`src/rtl/gen_clock_tree.sv`:
```
// rtl/gen_clock_tree.sv - prescaled binary down-counter clock generator with rise and frame strobes
module gen_clock_tree #(
    parameter int N_STAGES = 3,
    parameter int PRE_W    = 8
) (
    input  logic                clk,
    input  logic                reset,
    input  logic                en,
    input  logic                sync,
    input  logic [PRE_W-1:0]    pre_div,
    output logic [N_STAGES-1:0] clk_div,
    output logic [N_STAGES-1:0] rise_stb,
    output logic                frame_stb
);

    localparam logic [N_STAGES-1:0] CNT_ZERO = '0;
    localparam logic [PRE_W-1:0]    PCNT_ZERO = '0;

    // Prescaler position and the ratio latched for the current frame.
    logic [PRE_W-1:0]    pcnt;
    logic [PRE_W-1:0]    pre_act;

    // Stage counter; clk_div is this register driven straight to the port.
    logic [N_STAGES-1:0] cnt;

    // Next-cycle helpers derived from current state.
    logic                tick;
    logic [N_STAGES-1:0] cnt_dec;
    logic                frame_edge;
    logic [N_STAGES-1:0] rise_next;

    // Decide whether this cycle is a base tick and what the counter becomes on it.
    always_comb begin
        tick       = 1'b0;
        cnt_dec    = cnt - 1'b1;
        frame_edge = 1'b0;
        rise_next  = '0;
        if (en && !sync && (pcnt == pre_act)) begin
            tick = 1'b1;
        end
        // Wrapping from zero to all-ones is the frame boundary where a new ratio may land.
        frame_edge = (cnt == CNT_ZERO);
        // A bit rises exactly where the decremented value has a 1 that the old value did not.
        rise_next  = ~cnt & cnt_dec;
    end

    // State and registered outputs: reset beats sync beats enable.
    always_ff @(posedge clk) begin
        if (reset) begin
            pcnt      <= PCNT_ZERO;
            pre_act   <= pre_div;
            cnt       <= CNT_ZERO;
            rise_stb  <= '0;
            frame_stb <= 1'b0;
        end else if (sync) begin
            // Realign so the very next tick starts a fresh frame.
            pcnt      <= PCNT_ZERO;
            pre_act   <= pre_div;
            cnt       <= CNT_ZERO;
            rise_stb  <= '0;
            frame_stb <= 1'b0;
        end else if (en) begin
            if (tick) begin
                pcnt      <= PCNT_ZERO;
                cnt       <= cnt_dec;
                rise_stb  <= rise_next;
                frame_stb <= frame_edge;
                // Ratio changes only at a frame boundary, where pcnt is also cleared,
                // so no half-period is ever shortened or stretched.
                if (frame_edge) begin
                    pre_act <= pre_div;
                end
            end else begin
                pcnt      <= pcnt + 1'b1;
                rise_stb  <= '0;
                frame_stb <= 1'b0;
            end
        end else begin
            // Frozen: all counting state holds, strobes drop.
            rise_stb  <= '0;
            frame_stb <= 1'b0;
        end
    end

    assign clk_div = cnt;

endmodule

```
`config.mk`:
```
export PLATFORM = asap7
export DESIGN_NAME = gen_clock_tree
export DESIGN_NICKNAME = d
export VERILOG_FILES = /design/src/rtl/gen_clock_tree.sv
export SDC_FILE = /design/constraint.sdc
export NUM_CORES = 1
export LEC_CHECK = 0
export BUFFER_PORTS_ARGS = -buffer_cell BUFx2_ASAP7_75t_R
export CORE_MARGIN = 1.2
export CORE_UTILIZATION = 40
export CORNER = WC
export CTS_BUF_LIST = BUFx4_ASAP7_75t_R BUFx8_ASAP7_75t_R BUFx16f_ASAP7_75t_R
export CTS_CLUSTER_SIZE = 25
export DETAILED_ROUTE_END_ITERATION = 8
export GPL_TIMING_DRIVEN = 0
export PLACE_DENSITY_LB_ADDON = 0.2
export SYNTH_ARGS = -nofsm -noshare
export SYNTH_HDL_FRONTEND = slang
export SYNTH_SLANG_ARGS = --single-unit
```
`constraint.sdc`:
```
# times in ps, capacitances in fF
create_clock -name clk -period 382 [get_ports clk]
set_input_delay 95.5 -clock clk [delete_from_list [all_inputs] [get_ports clk]]
set_output_delay 95.5 -clock clk [all_outputs]
set_load 0.5 [all_outputs]
```
==> results.py <==
metrics = {
    "cells_and_area": {
        "area_growth_pct": 24.69,
        "fin_nets": 147,
        "diodes": 0,
        "n_fill_cell": 187,
        "final_cells": 177,
        "final_area_um2": 19.00,
        "drive_gt1_share_pct": 49.62,
    },
    "placed_design": {
        "dp.cells": 166,
        "post-place-ws_ps": -37.39,
        "hpwlAfterDp_um": 183.7,
        "gp_congestion": 0.4692,
        "numPortBuffers": 18,
        "place_area_um2": 17.83,
    },
    "power": {
        "power.leakage_nw": 230.9,
        "power_density_nw_per_um2": 5046,
        "irDropWorstVdd_mv": 1.567,
    },
    "setup_path": {
        "cp-end-kind": "flip-flop",
        "path_max_fanout": 8,
        "start_kind": "flip-flop",
        "critPathArrivalTime_ps": 455,
        "required_ps": 454,
        "critical_path_class": "flip-flop to flip-flop",
    },
    "synth": {
        "synth_top_area_share_pct": 42.11,
        "yosysSeqAreaShare_pct": 42.11,
        "synth_area_um2": 15.24,
        "yosys.area.top_type": "DFFHQNx1",
        "synth.area.top_cells": "DFFHQNx1, AO22x2, AND3x1",
        "synth_ff_type": "DFFHQNx1",
        "synth_common_cells": "DFFHQNx1, AND3x1, AO22x2, INVx1, NOR2x1",
        "synthDistinctLibCells": 26,
        "synthCells": 104,
        "avgSynthCellArea_um2": 0.1465,
        "yosys_register_bits": 22,
        "synth_nets": 116,
        "synthArstFlopShare_pct": 0,
        "ys_warn_count": 1,
        "yosysMostFrequentCell": "DFFHQNx1",
    },
    "job": {
        "maxCapViolations": 0,
    },
    "grt": {
        "grt_first_pass_wirelength_um": 420,
        "grt_overflow_total": 0,
        "grt_max_degree": 12,
        "grt.total_usage_pct": 4.322,
        "grt_pass1_vias": 1034,
    },
    "timing": {
        "tns_ps": -2.508,
        "finalHoldViolations": 0,
        "tightest_slew_ps": 89.35,
        "fmax_mhz": 2610,
        "timing.final.crit_period_ps": 383.1,
        "timing.hold.ws_ps": 50.31,
        "fin_skew_ps": 4.007,
        "fin_crit_sh_pct": 100.3,
        "setup_slack_ps": -1.072,
        "rsz0062_at_grt": "yes",
        "slew_viol_final": 0,
        "finalSetupViolCount": 3,
        "relSlewSlack_pct": 72.08,
    },
    "clock_network": {
        "clkLatencyLatePin_ps": 74,
        "cts.sinks": 22,
        "cts_buffer_depth": 2,
        "clk_pin_slew_ps": 35,
        "htreeDepth": 1,
        "cts_root_buf": "BUFx4",
        "cts_tree": "built",
        "cts-buffers-inserted": 3,
    },
    "routing": {
        "drt-initial-drc-count": 19,
        "via_per_inst": 5.695,
        "drt_first_pass_iters": 2,
        "drc_errors": 0,
        "ant_nets": 0,
        "routed_wl_um": 244,
        "num_vias": 1008,
        "routedWlPerCell_um": 1.379,
    },
    "die": {
        "initial_core_util_pct": 42.03,
        "fp-row-count": 22,
        "die_h_um": 8.571,
        "io_pins": 19,
        "core_area_um2": 36.25,
        "die_area_um2": 73.46,
        "dieWidth_um": 8.571,
    },
    "min_path": {
        "min_path_type": "input pin to flip-flop",
    },
    "run_status": {
        "outcome": "finished, violations left",
        "violations": "negative setup slack",
    },
}
==> layout by cell type (no fill, tap or decap), types with 2 or more instances in the layout <==
cell type,netlist,final
NAND2x1,4,4
AO22x2,8,8
XNOR2x2,4,4
AND4x1,2,2
NOR2x1,8,8
AND2x2,6,6
XOR2x1,2,2
OR3x1,6,6
AND3x1,9,8
OA21x2,4,4
BUFx4,0,3
DFFHQNx1,22,22
OAI21x1,3,3
OR4x2,2,2
XOR2x2,4,4
BUFx3,0,2
BUFx2,2,26
INVx1,8,8
==> power by group <==
part	leakage (nW)	internal (W)	switching, W	total [W]
sequential	60.0	0.0000552	0.00000161	0.0000569
clock	4.95	0.0000112	0.0000151	0.0000263
combinational	166	0.00000709	0.00000544	0.0000127
==> registers in the layout, indices dropped and copies added, names as in the netlist <==
signal,cells
clk_div,3
pcnt,8
pre_act,8
rise_stb,3
==> area by class of cell <==
type | instances | area (µm²) | area share [%]
plain buffers | 2 | 0.1458 | 0.7675
clock buffers | 3 | 0.3062 | 1.612
inverters | 8 | 0.3499 | 1.842
multi-input cells | 72 | 8.573 | 45.13
flip-flops and latches | 22 | 6.415 | 33.77
well taps | 44 | 1.283 | 6.754
repair buffers | 26 | 1.925 | 10.13
==> through the flow <==
step | power (W) | util [%]
final | 0.00009586 | 52.41
after global routing | 0.00009853 | 52.41
after CTS | 0.00009596 | 51.73
after detailed placement | 0.00007077 | 49.20
after global placement | 0.00007071 | 49.20
after floorplan | 0.00006809 | -
==> kinds of logic (layout without fill, tap and decap cells) <==
family	Yosys count	after routing	share of synthesized area, %
simple gates	44	44	27.66
xor+xnor	10	10	10.72
flops	22	22	42.11
buf+inv	10	39	3.254
compound gates	18	18	16.27
==> layer usage <==
metal | vias up | track usage, % | routed length, µm
M1 | 419 | - | -
M2 | 542 | 8.893 | 99
M3 | 35 | 8.525 | 118
M4 | 12 | 1.743 | 17
M5 | 0 | 1.872 | 9
M6 | 0 | 0 | 0
M7 | - | 0 | 0
==> timing repair <==
| action | CTS | global route |
|---|---|---|
| hold buffers | 0 | 0 |
| setup endpoints to repair | 10 | 18 |
| resized for setup | 1 | 3 |
| pin swaps | 9 | 2 |
| endpoints found under the hold margin | 0 | 0 |
| gates cloned | 0 | 0 |
| setup buffers | 8 | 0 |
==> worst max-delay path: stages, from the launching register on <==
cell	delay (ps)
DFFHQNx1	96
XOR2x1	45
OR3x1	52
OR3x1	54
OR4x2	85
AO22x2	48
==> final timing paths <==
kind / from / end / slack, ps / depth (start not counted)
max reg2reg: pcnt[4]$_SDFFE_PP0P_ / pre_act[3]$_DFFE_PP_ / -1 / 5
min reg2reg: clk_div[2]$_SDFFE_PP0P_ / rise_stb[2]$_SDFF_PP0_ / 104 / 1
max: pcnt[4]$_SDFFE_PP0P_ / pre_act[3]$_DFFE_PP_ / -1 / 5
min: pre_div[1] / pre_act[1]$_DFFE_PP_ / 50 / 2
(Power assumes the default switching activity.)
